### src/rtl/mc_pkg.sv
// Shared definitions for the multicycle MIPS-subset control unit:
// FSM states, opcode/funct constants and datapath mux encodings.
package mc_pkg;

  typedef enum logic [3:0] {
    FETCH, DECODE, MEMADR, MEMRD, MEMWB, MEMWR,
    EXECUTE, ALUWB, BRANCH, ADDIEXEC, ADDIWB, JUMP
  } state_t;

  localparam logic [5:0] OP_LW    = 6'b100011;
  localparam logic [5:0] OP_SW    = 6'b101011;
  localparam logic [5:0] OP_RTYPE = 6'b000000;
  localparam logic [5:0] OP_BEQ   = 6'b000100;
  localparam logic [5:0] OP_ADDI  = 6'b001000;
  localparam logic [5:0] OP_J     = 6'b000010;

  localparam logic [5:0] FN_ADD = 6'b100000;
  localparam logic [5:0] FN_MUL = 6'b100001;
  localparam logic [5:0] FN_SUB = 6'b100010;
  localparam logic [5:0] FN_AND = 6'b100100;
  localparam logic [5:0] FN_OR  = 6'b100101;
  localparam logic [5:0] FN_SLT = 6'b101010;

  localparam logic [2:0] ALU_AND = 3'b000;
  localparam logic [2:0] ALU_OR  = 3'b001;
  localparam logic [2:0] ALU_ADD = 3'b010;
  localparam logic [2:0] ALU_MUL = 3'b011;
  localparam logic [2:0] ALU_BAD = 3'b100;
  localparam logic [2:0] ALU_SUB = 3'b110;
  localparam logic [2:0] ALU_SLT = 3'b111;

  localparam logic [1:0] SRCB_REG    = 2'b00;
  localparam logic [1:0] SRCB_FOUR   = 2'b01;
  localparam logic [1:0] SRCB_IMM    = 2'b10;
  localparam logic [1:0] SRCB_IMM_SH = 2'b11;

  localparam logic [1:0] PCSRC_ALU    = 2'b00;
  localparam logic [1:0] PCSRC_ALUOUT = 2'b01;
  localparam logic [1:0] PCSRC_JUMP   = 2'b10;

endpackage

### src/rtl/mc_alu_decoder.sv
// R-type funct field to ALU operation code; unknown functs map to ALU_BAD
// so the instruction still completes but the result is recognisably bogus.
module mc_alu_decoder
  import mc_pkg::*;
(
  input  logic [5:0] funct,
  output logic [2:0] alu_control
);

  always_comb begin
    alu_control = ALU_BAD;
    case (funct)
      FN_ADD:  alu_control = ALU_ADD;
      FN_MUL:  alu_control = ALU_MUL;
      FN_SUB:  alu_control = ALU_SUB;
      FN_AND:  alu_control = ALU_AND;
      FN_OR:   alu_control = ALU_OR;
      FN_SLT:  alu_control = ALU_SLT;
      default: alu_control = ALU_BAD;
    endcase
  end

endmodule

### src/rtl/mc_control_unit.sv
// Multicycle sequencer: Moore FSM driving the shared-memory/shared-ALU
// datapath, with memory-ready stalls and a retired-instruction counter.
module mc_control_unit
  import mc_pkg::*;
#(
  parameter int RETIRE_W = 32
) (
  input  logic                clk,
  input  logic                reset,
  input  logic [5:0]          op,
  input  logic [5:0]          funct,
  input  logic                zero,
  input  logic                mem_ready,
  output logic                iord,
  output logic                mem_write,
  output logic                mem_req,
  output logic                ir_write,
  output logic                pc_en,
  output logic [1:0]          pc_src,
  output logic                alu_src_a,
  output logic [1:0]          alu_src_b,
  output logic [2:0]          alu_control,
  output logic                reg_write,
  output logic                reg_dst,
  output logic                mem_to_reg,
  output logic                illegal_op,
  output logic [RETIRE_W-1:0] retired
);

  state_t     state, next_state;
  logic       pc_write, branch, retire;
  logic [2:0] funct_alu;

  mc_alu_decoder u_alu_decoder (
    .funct       (funct),
    .alu_control (funct_alu)
  );

  always_ff @(posedge clk or negedge reset) begin
    if (!reset) begin
      state   <= FETCH;
      retired <= '0;
    end else begin
      state <= next_state;
      if (retire) retired <= retired + RETIRE_W'(1);
    end
  end

  always_comb begin
    next_state  = state;
    iord        = 1'b0;
    mem_write   = 1'b0;
    mem_req     = 1'b0;
    ir_write    = 1'b0;
    pc_write    = 1'b0;
    branch      = 1'b0;
    pc_src      = PCSRC_ALU;
    alu_src_a   = 1'b0;
    alu_src_b   = SRCB_REG;
    alu_control = ALU_ADD;
    reg_write   = 1'b0;
    reg_dst     = 1'b0;
    mem_to_reg  = 1'b0;
    illegal_op  = 1'b0;
    retire      = 1'b0;
    case (state)
      FETCH: begin
        mem_req   = 1'b1;
        alu_src_b = SRCB_FOUR;
        if (mem_ready) begin
          ir_write   = 1'b1;
          pc_write   = 1'b1;
          next_state = DECODE;
        end
      end
      // Branch target is precomputed here while the register file is read.
      DECODE: begin
        alu_src_b = SRCB_IMM_SH;
        case (op)
          OP_LW, OP_SW: next_state = MEMADR;
          OP_RTYPE:     next_state = EXECUTE;
          OP_BEQ:       next_state = BRANCH;
          OP_ADDI:      next_state = ADDIEXEC;
          OP_J:         next_state = JUMP;
          default: begin
            illegal_op = 1'b1;
            next_state = FETCH;
          end
        endcase
      end
      MEMADR: begin
        alu_src_a  = 1'b1;
        alu_src_b  = SRCB_IMM;
        next_state = (op == OP_LW) ? MEMRD : MEMWR;
      end
      MEMRD: begin
        mem_req = 1'b1;
        iord    = 1'b1;
        if (mem_ready) next_state = MEMWB;
      end
      MEMWB: begin
        reg_write  = 1'b1;
        mem_to_reg = 1'b1;
        retire     = 1'b1;
        next_state = FETCH;
      end
      MEMWR: begin
        mem_req   = 1'b1;
        iord      = 1'b1;
        mem_write = 1'b1;
        if (mem_ready) begin
          retire     = 1'b1;
          next_state = FETCH;
        end
      end
      EXECUTE: begin
        alu_src_a   = 1'b1;
        alu_control = funct_alu;
        next_state  = ALUWB;
      end
      ALUWB: begin
        reg_write  = 1'b1;
        reg_dst    = 1'b1;
        retire     = 1'b1;
        next_state = FETCH;
      end
      BRANCH: begin
        alu_src_a   = 1'b1;
        alu_control = ALU_SUB;
        branch      = 1'b1;
        pc_src      = PCSRC_ALUOUT;
        retire      = 1'b1;
        next_state  = FETCH;
      end
      ADDIEXEC: begin
        alu_src_a  = 1'b1;
        alu_src_b  = SRCB_IMM;
        next_state = ADDIWB;
      end
      ADDIWB: begin
        reg_write  = 1'b1;
        retire     = 1'b1;
        next_state = FETCH;
      end
      JUMP: begin
        pc_src     = PCSRC_JUMP;
        pc_write   = 1'b1;
        retire     = 1'b1;
        next_state = FETCH;
      end
      default: next_state = FETCH;
    endcase
    pc_en = pc_write | (branch & zero);
  end

endmodule

### config.mk
export PLATFORM = ihp-sg13g2
export DESIGN_NAME = mc_control_unit
export DESIGN_NICKNAME = d
export VERILOG_FILES = /design/src/rtl/mc_pkg.sv /design/src/rtl/mc_alu_decoder.sv /design/src/rtl/mc_control_unit.sv
export SDC_FILE = /design/constraint.sdc
export NUM_CORES = 1
export LEC_CHECK = 0
export ABC_AREA = 1
export ABC_CLOCK_PERIOD_IN_PS = 2900
export BUFFER_PORTS_ARGS = -buffer_cell sg13g2_buf_2
export CAP_MARGIN = 10
export CORE_ASPECT_RATIO = 1.75
export CORE_MARGIN = 22
export CORE_UTILIZATION = 40
export CTS_CLUSTER_SIZE = 6
export DETAILED_ROUTE_END_ITERATION = 16
export PLACE_DENSITY = 0.72
export SYNTH_ARGS = -nofsm -noshare
export SYNTH_HDL_FRONTEND = slang
export SYNTH_SLANG_ARGS = --single-unit
### constraint.sdc
create_clock -name clk -period 2.9 [get_ports clk]
set_clock_uncertainty 0.2 [all_clocks]
set_input_delay 0.145 -clock clk [delete_from_list [all_inputs] [get_ports clk]]
set_output_delay 0.145 -clock clk [all_outputs]
set_load 0.03 [all_outputs]
==> out/metrics.csv, run 1 <==
metric;value;unit
status;finished clean;
crit_path_end_kind;flip-flop;
portBuffers;64;
synth_top_area_share;48.80;%
ys_seq_area_share;48.80;%
die_w;115.9;um
tapCellCount;0;
cts.path.max_buffers;2;
yosysMostFrequentCell;inv_1;
required;2.81;ns
finalNonFillerCells;332;
numCtsBuffers;9;
initialDrtViolationCount;73;
clk_latency;0.23;ns
netlist_area;3614;um^2
cts_tree;done;
drt_pass1_iterations;4;
placedCellCount;317;
num_vias;1841;
worstPathArrival;2.36;ns
wirelength;7.532;mm
grt_pass1_wl;11.76;mm
relSlewSlack;87.30;%
period_share;84.50;%
hold_path_class;input port to flip-flop;
drv_slew;0;
track_usage;5.543;%
crit_fanout;7;
grt_start_max_net_pins;9;
final_net_count;346;
path_class;flip-flop to flip-flop;
synth.avg_cell_area;14.52;um^2
drt-wirelength-per-cell;22.69;um
fmax;0.4081;GHz
cap_viol_max_count;0;
tns;0;ns
tightest_slew;0.3185;ns
power.density;296.7;nW/um^2
diodes;0;
nFillCells;530;
synth_nets;265;
finalSetupViolCount;0;
pin_count;65;
drv_fanout;0;
gp_congestion;0.5685;
synth_area_leaders;dfrbpq_1 (49%), nor2_1 (6.6%), inv_1 (6.0%);
ant_nets;0;
path_clk_slew;0.04;ns
ys_ff_latch;36;
grt_setup_unrepaired;false;
area_delta_synth_final;21.99;%
drive_gt1_share;25.60;%
ctsHoldBuffers;2;
die_h;169.7;um
fp-row-count;33;
synth_cell_type_count;25;
start_util;40.51;%
ir_worst_vdd;4500;uV
worst_slack;0.4494;ns
p_leak;0.3019;uW
startpoint_type;flip-flop;
fin_crit;2.451;ns
antenna_found_initial;0;
grt_pass1_vias;1799;
post-dp-hpwl;6.249;mm
core-area;8921;um^2
grt-ovfl-total;0;
yosysTopAreaCell;dfrbpq_1;
synth_common_cells;inv_1 (40), dfrbpq_1 (36), nor2_1 (33), nand2_1 (26), nand3_1 (18);
cts_setup_buffers;0;
cts_resized;0;
htreeDepth;3;
synth_ff_type;dfrbpq_1;
final_util;49.42;%
ys_warn_count;1;
netlist_instances;249;
hold_violations;0;
whs;0.04892;ns
clock-root-buffer;buf_4;
die-area;19670;um^2
cts.sinks;36;
pre_cts_ws;0.4800;ns
drc_errors;0;
viasPerCell;5.545;
-- final timing paths --
path / start / endpoint / slack (ns) / cells past startpoint
worst max-delay path: state[1] / retired[26] / 0.45 / 11
worst min register to register: retired[31] / retired[31] / 0.08 / 1
max in group asynchronous: reset / state[3] / 1.56 / 5
worst max register to register: state[1] / retired[26] / 0.45 / 11
worst min-delay path: op[2] / state[3] / 0.05 / 4
min in group asynchronous: reset / retired[29] / 0.29 / 2
-- kinds of logic (layout without fill, tap and decap cells) --
logic type	Yosys count	count (layout)	synth area share (%)
AND/OR/NAND/NOR	125	125	30.17
buffers and inverters	44	127	7.028
flip-flops	36	36	48.80
XOR/XNOR	18	18	7.229
AO/OA/AOI/OAI	26	26	6.776
-- area by class of cell --
cell class	count	area [um^2]	share of cell area (%)
flip-flops and latches	36	1764	40.00
multi-input cells	169	1597	36.21
repair buffers	71	649.6	14.73
inverters	43	246.8	5.597
clock buffers	9	130.6	2.963
clock inverters	4	21.77	0.4938
-- flip-flops by register name (all words and copies together) (netlist names) --
signal	flops
retired	32
state	4
-- power by group --
| group | switching [uW] | internal, uW |
|---|---|---|
| sequential | 31.3 | 713 |
| combinational | 222 | 110 |
| clock | 113 | 118 |
| total | 367 | 941 |
-- layout by cell type (no fill, tap or decap) --
| cell | n |
|---|---|
| a21o_1 | 2 |
| a21oi_1 | 14 |
| a22oi_1 | 1 |
| and3_1 | 1 |
| buf_1 | 5 |
| buf_2 | 64 |
| buf_4 | 9 |
| dfrbpq_1 | 36 |
| dlygate4sd3_1 | 2 |
| inv_1 | 44 |
| inv_2 | 1 |
| inv_4 | 2 |
| nand2_1 | 26 |
| nand2_2 | 3 |
| nand2b_1 | 5 |
| nand2b_2 | 1 |
| nand3_1 | 18 |
| nand3b_1 | 1 |
| nand4_1 | 7 |
| nor2_1 | 33 |
| nor2_2 | 2 |
| nor2b_1 | 8 |
| nor3_1 | 13 |
| nor3_2 | 3 |
| nor4_1 | 4 |
| o21ai_1 | 9 |
| xnor2_1 | 14 |
| xor2_1 | 4 |
-- metal layers --
metal | wire (um) | global-route usage [%] | part of all wire, %
Metal3 | 3197 | 8.042 | 42
Metal5 | 0 | 0 | 0
Metal2 | 4226 | 15.14 | 56
Metal4 | 108 | 0 | 1.4
-- through the flow --
step	total power [uW]	cell area, um^2
finish	1308	4409
global route	1369	4409
CTS	1318	4409
detailed placement	1085	4224
global placement	1083	4224
floorplan	963.2	3614
-- critical path: stages (launching register included) --
cell	delay, ns
dfrbpq_1	0.25
nand2_1	0.13
a21oi_1	0.13
nor2_1	0.06
nand2_2	0.08
nand4_1	0.25
nor3_2	0.21
nand4_1	0.28
nor3_2	0.19
nand3_1	0.26
o21ai_1	0.15
nor2b_1	0.13
Power figures use the tool's default switching activity.
==> run 2, diff against run 1 <==
--- a/config.mk
+++ b/config.mk
@@ -6,7 +6,7 @@
 export NUM_CORES = 1
 export LEC_CHECK = 0
 export ABC_AREA = 1
-export ABC_CLOCK_PERIOD_IN_PS = 2900
+export ABC_CLOCK_PERIOD_IN_PS = 2540
 export BUFFER_PORTS_ARGS = -buffer_cell sg13g2_buf_2
 export CAP_MARGIN = 10
 export CORE_ASPECT_RATIO = 1.75
==> constraint.sdc (replaced) <==
create_clock -name clk -period 2.54 [get_ports clk]
set_clock_uncertainty 0.2 [all_clocks]
set_input_delay 0.127 -clock clk [delete_from_list [all_inputs] [get_ports clk]]
set_output_delay 0.127 -clock clk [all_outputs]
set_load 0.03 [all_outputs]
==> out/metrics.csv, run 2 (synthesized netlist as in run 1, its figures left out) <==
metric;value;unit;change
hold_path_class;input port to flip-flop;;
start_util;40.51;%;unchanged
drv_slew;0;;unchanged
tightest_slew;0.2882;ns;-0.03032 ns
die_w;115.9;um;unchanged
drv_fanout;0;;unchanged
status;finished clean;;
drive_gt1_share;25.60;%;about the same
final_util;49.83;%;+0.41 points
cts_resized;0;;unchanged
grt_start_max_net_pins;9;;unchanged
track_usage;5.413;%;-0.13 points
drt-wirelength-per-cell;22.57;um;-0.50%
crit_path_end_kind;flip-flop;;
path_class;flip-flop to flip-flop;;
diodes;0;;unchanged
grt_setup_unrepaired;false;;
cts.path.max_buffers;2;;unchanged
relSlewSlack;88.51;%;+1.2 points
numCtsBuffers;9;;unchanged
pin_count;65;;unchanged
placed_area;4231;um^2;+0.17%
drt_pass1_iterations;4;;unchanged
required;2.44;ns;-0.37 ns
hold_violations;0;;unchanged
mostFrequentLayoutCell;buf_2;;
period_share;86.87;%;+2.4 points
clk_latency;0.22;ns;about the same
final_cell_mix;buf_2 (64), inv_1 (44), dfrbpq_1 (36);;
gp_congestion;0.5702;;+0.30%
p_total;1490;uW;+14%
wirelength;7.585;mm;+0.70%
final_area;4445;um^2;+0.82%
final_net_count;350;;+1.2%
die-area;19670;um^2;unchanged
die_h;169.7;um;unchanged
cap_viol_max_count;0;;unchanged
ant_nets;0;;unchanged
fin_crit;2.207;ns;-0.2440 ns
worstPathArrival;2.11;ns;-0.25 ns
fmax;0.4532;GHz;+11%
num_vias;1856;;+0.81%
tapCellCount;0;;unchanged
antenna_found_initial;0;;unchanged
top_regs;retired (32), state (4);;
largest_reg_flops;32;;unchanged
core-area;8921;um^2;unchanged
post-dp-hpwl;6.349;mm;+1.6%
grt-ovfl-total;0;;unchanged
path_clk_slew;0.04;ns;about the same
fp-row-count;33;;unchanged
initialDrtViolationCount;82;;+12%
clock-root-buffer;buf_4;;
cts_tree;done;;
cts.sinks;36;;unchanged
drc_errors;0;;unchanged
viasPerCell;5.524;;-0.39%
ir_worst_vdd;2159;uV;-52%
startpoint_type;flip-flop;;
crit_fanout;7;;unchanged
grt_pass1_vias;1821;;+1.2%
p_leak;0.2973;uW;-1.5%
power.density;335.1;nW/um^2;+13%
area_delta_synth_final;22.99;%;
tns;0;ns;unchanged
grt_pass1_wl;11.66;mm;-0.85%
portBuffers;64;;unchanged
finalSetupViolCount;0;;unchanged
regMostFlops;retired;;
htreeDepth;3;;unchanged
[run 2: final cells by class]
class / instances / area, um^2
Clock buffer: 9 / 130.6
Timing Repair Buffer: 75 / 685.8
Sequential cell: 36 / 1764
Multi-Input combinational cell: 169 / 1597
Clock inverter: 4 / 21.77
Inverter: 43 / 246.8
Fill cell: 549 / 4476
[run 2: routing by layer]
metal / global-route usage, % / vias to the layer above / wire, um
Metal4: 0 / 0 / 153
Metal3: 7.989 / 33 / 3189
Metal2: 14.60 / 817 / 4243
Metal5: 0 / - / 0
Metal1: - / 1006 / -
[run 2: worst paths after layout]
kind / to / depth (start not counted) / start / slack (ns)
setup reg to reg: retired[27] / 12 / state[1] / 0.33
min in group asynchronous: retired[31] / 2 / reset / 0.26
setup / recovery: retired[27] / 12 / state[1] / 0.33
max in group asynchronous: retired[8] / 4 / reset / 1.32
hold / removal: state[3] / 4 / op[2] / 0.04
hold reg to reg: retired[31] / 1 / retired[31] / 0.08
[run 2: stage by stage]
step / setup WS (ns) / hold slack, ns / std cells
final: 0.3334 / 0.04471 / 336
after global placement: 0.3403 / 0.06971 / 318
after global routing: 0.1162 / 0.05287 / 336
after CTS: 0.2569 / 0.03422 / 333
after detailed placement: 0.2740 / 0.08014 / 318
after floorplan: 0.3843 / 0.02401 / 249
[run 2: report_power, final]
part / internal, uW / total (uW) / switching, uW
Clock: 134 / 261 / 126
Sequential: 815 / 850 / 35.2
Combinational: 126 / 379 / 253
Total: 1070 / 1490 / 415
[run 2: worst max-delay path, cell delays in order, from the launching register on]
cell and delay [ns]:
dfrbpq_1 0.26, nand2_1 0.13, a21oi_1 0.13, nor2_1 0.06, nand2_2 0.08, nand4_1 0.24, nor3_2 0.22, nand4_1 0.18
nor3_2 0.17, nand3_1 0.12, buf_4 0.10, nor3_2 0.09, xor2_1 0.11
[run 2: repair_timing]
| action | 4_1_cts | 5_1_grt |
|---|---|---|
| setup buffers | 0 | 3 |
| hold buffers | 2 | 0 |
| endpoints found under the setup margin | 0 | 2 |
| hold endpoints to repair | 3 | 0 |
==> run 3, diff against run 2 <==
--- a/config.mk
+++ b/config.mk
@@ -15,6 +15,7 @@
 export CTS_CLUSTER_SIZE = 6
 export DETAILED_ROUTE_END_ITERATION = 16
 export PLACE_DENSITY = 0.72
+export RECOVER_POWER = 100
 export SYNTH_ARGS = -nofsm -noshare
 export SYNTH_HDL_FRONTEND = slang
 export SYNTH_SLANG_ARGS = --single-unit
==> out/metrics.csv, run 3 (synthesized netlist as in run 1, its figures left out) <==
metric;value;unit;change
path_clk_slew;0.04;ns;about the same
track_usage;5.413;%;unchanged
clk_latency;0.22;ns;about the same
diodes;0;;unchanged
p_total;1468;uW;-1.4%
final_area;4353;um^2;-2.1%
finalSetupViolCount;0;;unchanged
initialDrtViolationCount;81;;-1.2%
startpoint_type;flip-flop;;
cts_resized;0;;unchanged
period_share;89.09;%;+2.2 points
whs_path_depth;4;;unchanged
drv_fanout;0;;unchanged
portBuffers;64;;unchanged
cts.sinks;36;;unchanged
power.density;337.3;nW/um^2;+0.65%
fp-row-count;33;;unchanged
die-area;19670;um^2;unchanged
crit_path_end_kind;flip-flop;;
metal4RoutedLength;144;um;-5.9%
grt_setup_unrepaired;false;;
p_leak;0.2987;uW;+0.44%
final_util;48.79;%;-1.0 points
grt-ovfl-total;0;;unchanged
tightest_slew;0.2860;ns;-0.002177 ns
top_layer_used;Metal4;;
tapCellCount;0;;unchanged
r2r_cells;12;;unchanged
nFillCells;562;;+2.4%
regMostFlops;retired;;
clock-root-buffer;buf_4;;
area_delta_synth_final;20.43;%;
num_vias;1830;;-1.4%
pin_count;65;;unchanged
final_net_count;350;;unchanged
wirelength;7.536;mm;-0.65%
final_cell_mix;buf_1 (56), inv_1 (44), dfrbpq_1 (36);;
drive_gt1_share;11.01;%;-15 points
placed_area;4231;um^2;unchanged
r2r_start;state[2];;
numCtsBuffers;9;;unchanged
htreeDepth;3;;unchanged
ff2ff_setup_slack;0.28;ns;-0.06 ns
tns;0;ns;unchanged
min_from;op[2];;
status;finished clean;;
die_h;169.7;um;unchanged
die_w;115.9;um;unchanged
ir_worst_vdd;2695;uV;+25%
hold_violations;0;;unchanged
drv_slew;0;;unchanged
grt_pass1_wl;11.66;mm;unchanged
drt_pass1_iterations;4;;unchanged
cts.path.max_buffers;2;;unchanged
top_regs;retired (32), state (4);;
cts_tree;done;;
largest_reg_flops;32;;unchanged
drt-wirelength-per-cell;22.43;um;-0.65%
required;2.44;ns;about the same
relSlewSlack;88.59;%;about the same
hold_end;state[3];;
path_class;flip-flop to flip-flop;;
core-area;8921;um^2;unchanged
grt_pass1_vias;1821;;unchanged
gp_congestion;0.5702;;unchanged
crit_fanout;7;;unchanged
worstPathArrival;2.16;ns;+0.05 ns
viasPerCell;5.446;;-1.4%
r2r-end;retired[27];;
drc_errors;0;;unchanged
route.metal3.wl;3.179;mm;-0.31%
antenna_found_initial;0;;unchanged
fmax;0.4419;GHz;-2.5%
fin_crit;2.263;ns;+0.05620 ns
hold_path_class;input port to flip-flop;;
grt_start_max_net_pins;9;;unchanged
ant_nets;0;;unchanged
metal2Wirelength;4.213;mm;-0.71%
mostFrequentLayoutCell;buf_1;;
cap_viol_max_count;0;;unchanged
post-dp-hpwl;6.349;mm;unchanged
start_util;40.51;%;unchanged
## run 3: cell count changes in the layout (fill, tap and decap cells not counted)
cell | previous run | this run
buf_1 | 8 | 56
nand2b_1 | 5 | 6
buf_2 | 64 | 16
nand2b_2 | 1 | 0
## run 3: worst max-delay path by stage
stage	startpoint	endpoint	slack [ns]	depth (start not counted)
after global routing	state[2]	retired[27]	0.07	12
after CTS	state[1]	retired[26]	0.26	11
after global placement	state[0]	retired[27]	0.34	13
final	state[2]	retired[27]	0.28	12
after detailed placement	state[1]	retired[27]	0.27	11
after floorplan	state[0]	retired[27]	0.38	13
## run 3: final cells by class
class | count | area [um^2] | area share (%)
Inverter | 43 | 246.8 | 5.669
Clock buffer | 9 | 130.6 | 3.001
Multi-Input combinational cell | 169 | 1591 | 36.56
Timing Repair Buffer | 75 | 598.8 | 13.76
Clock inverter | 4 | 21.77 | 0.5002
Sequential cell | 36 | 1764 | 40.52
## run 3: routing by layer
layer / track usage (%) / vias up
Metal5: 0 / -
Metal4: 0 / 0
Metal3: 7.989 / 31
Metal2: 14.60 / 796
Metal1: - / 1003
## run 3: worst max-delay path, stage by stage, from the launching register on
cell,delay (ns)
dfrbpq_1,0.24
nand2b_1,0.18
nor2_2,0.14
nand2_2,0.07
nand2_2,0.09
nand4_1,0.24
nor3_2,0.22
nand4_1,0.18
nor3_2,0.17
nand3_1,0.12
buf_4,0.10
nor3_2,0.09
xor2_1,0.11
## run 3: repair_timing
action,in CTS,in global routing
hold endpoints to repair,3,0
setup buffers,0,3
endpoints found under the setup margin,0,2
hold buffers,2,0
## run 3: stage by stage
| stage | instances | setup slack [ns] | hold WS, ns |
|---|---|---|---|
| 2_1_floorplan | 249 | 0.3843 | 0.02401 |
| 3_3_place_gp | 318 | 0.3403 | 0.06971 |
| 5_1_grt | 336 | 0.07160 | 0.05287 |
| 6_report | 336 | 0.2772 | 0.04552 |
| 3_5_place_dp | 318 | 0.2740 | 0.08014 |
| 4_1_cts | 333 | 0.2569 | 0.03422 |
## run 3: power by group
part           switching [uW]  internal (uW)
clock network             128            134
registers                34.4            814
logic                     252            105
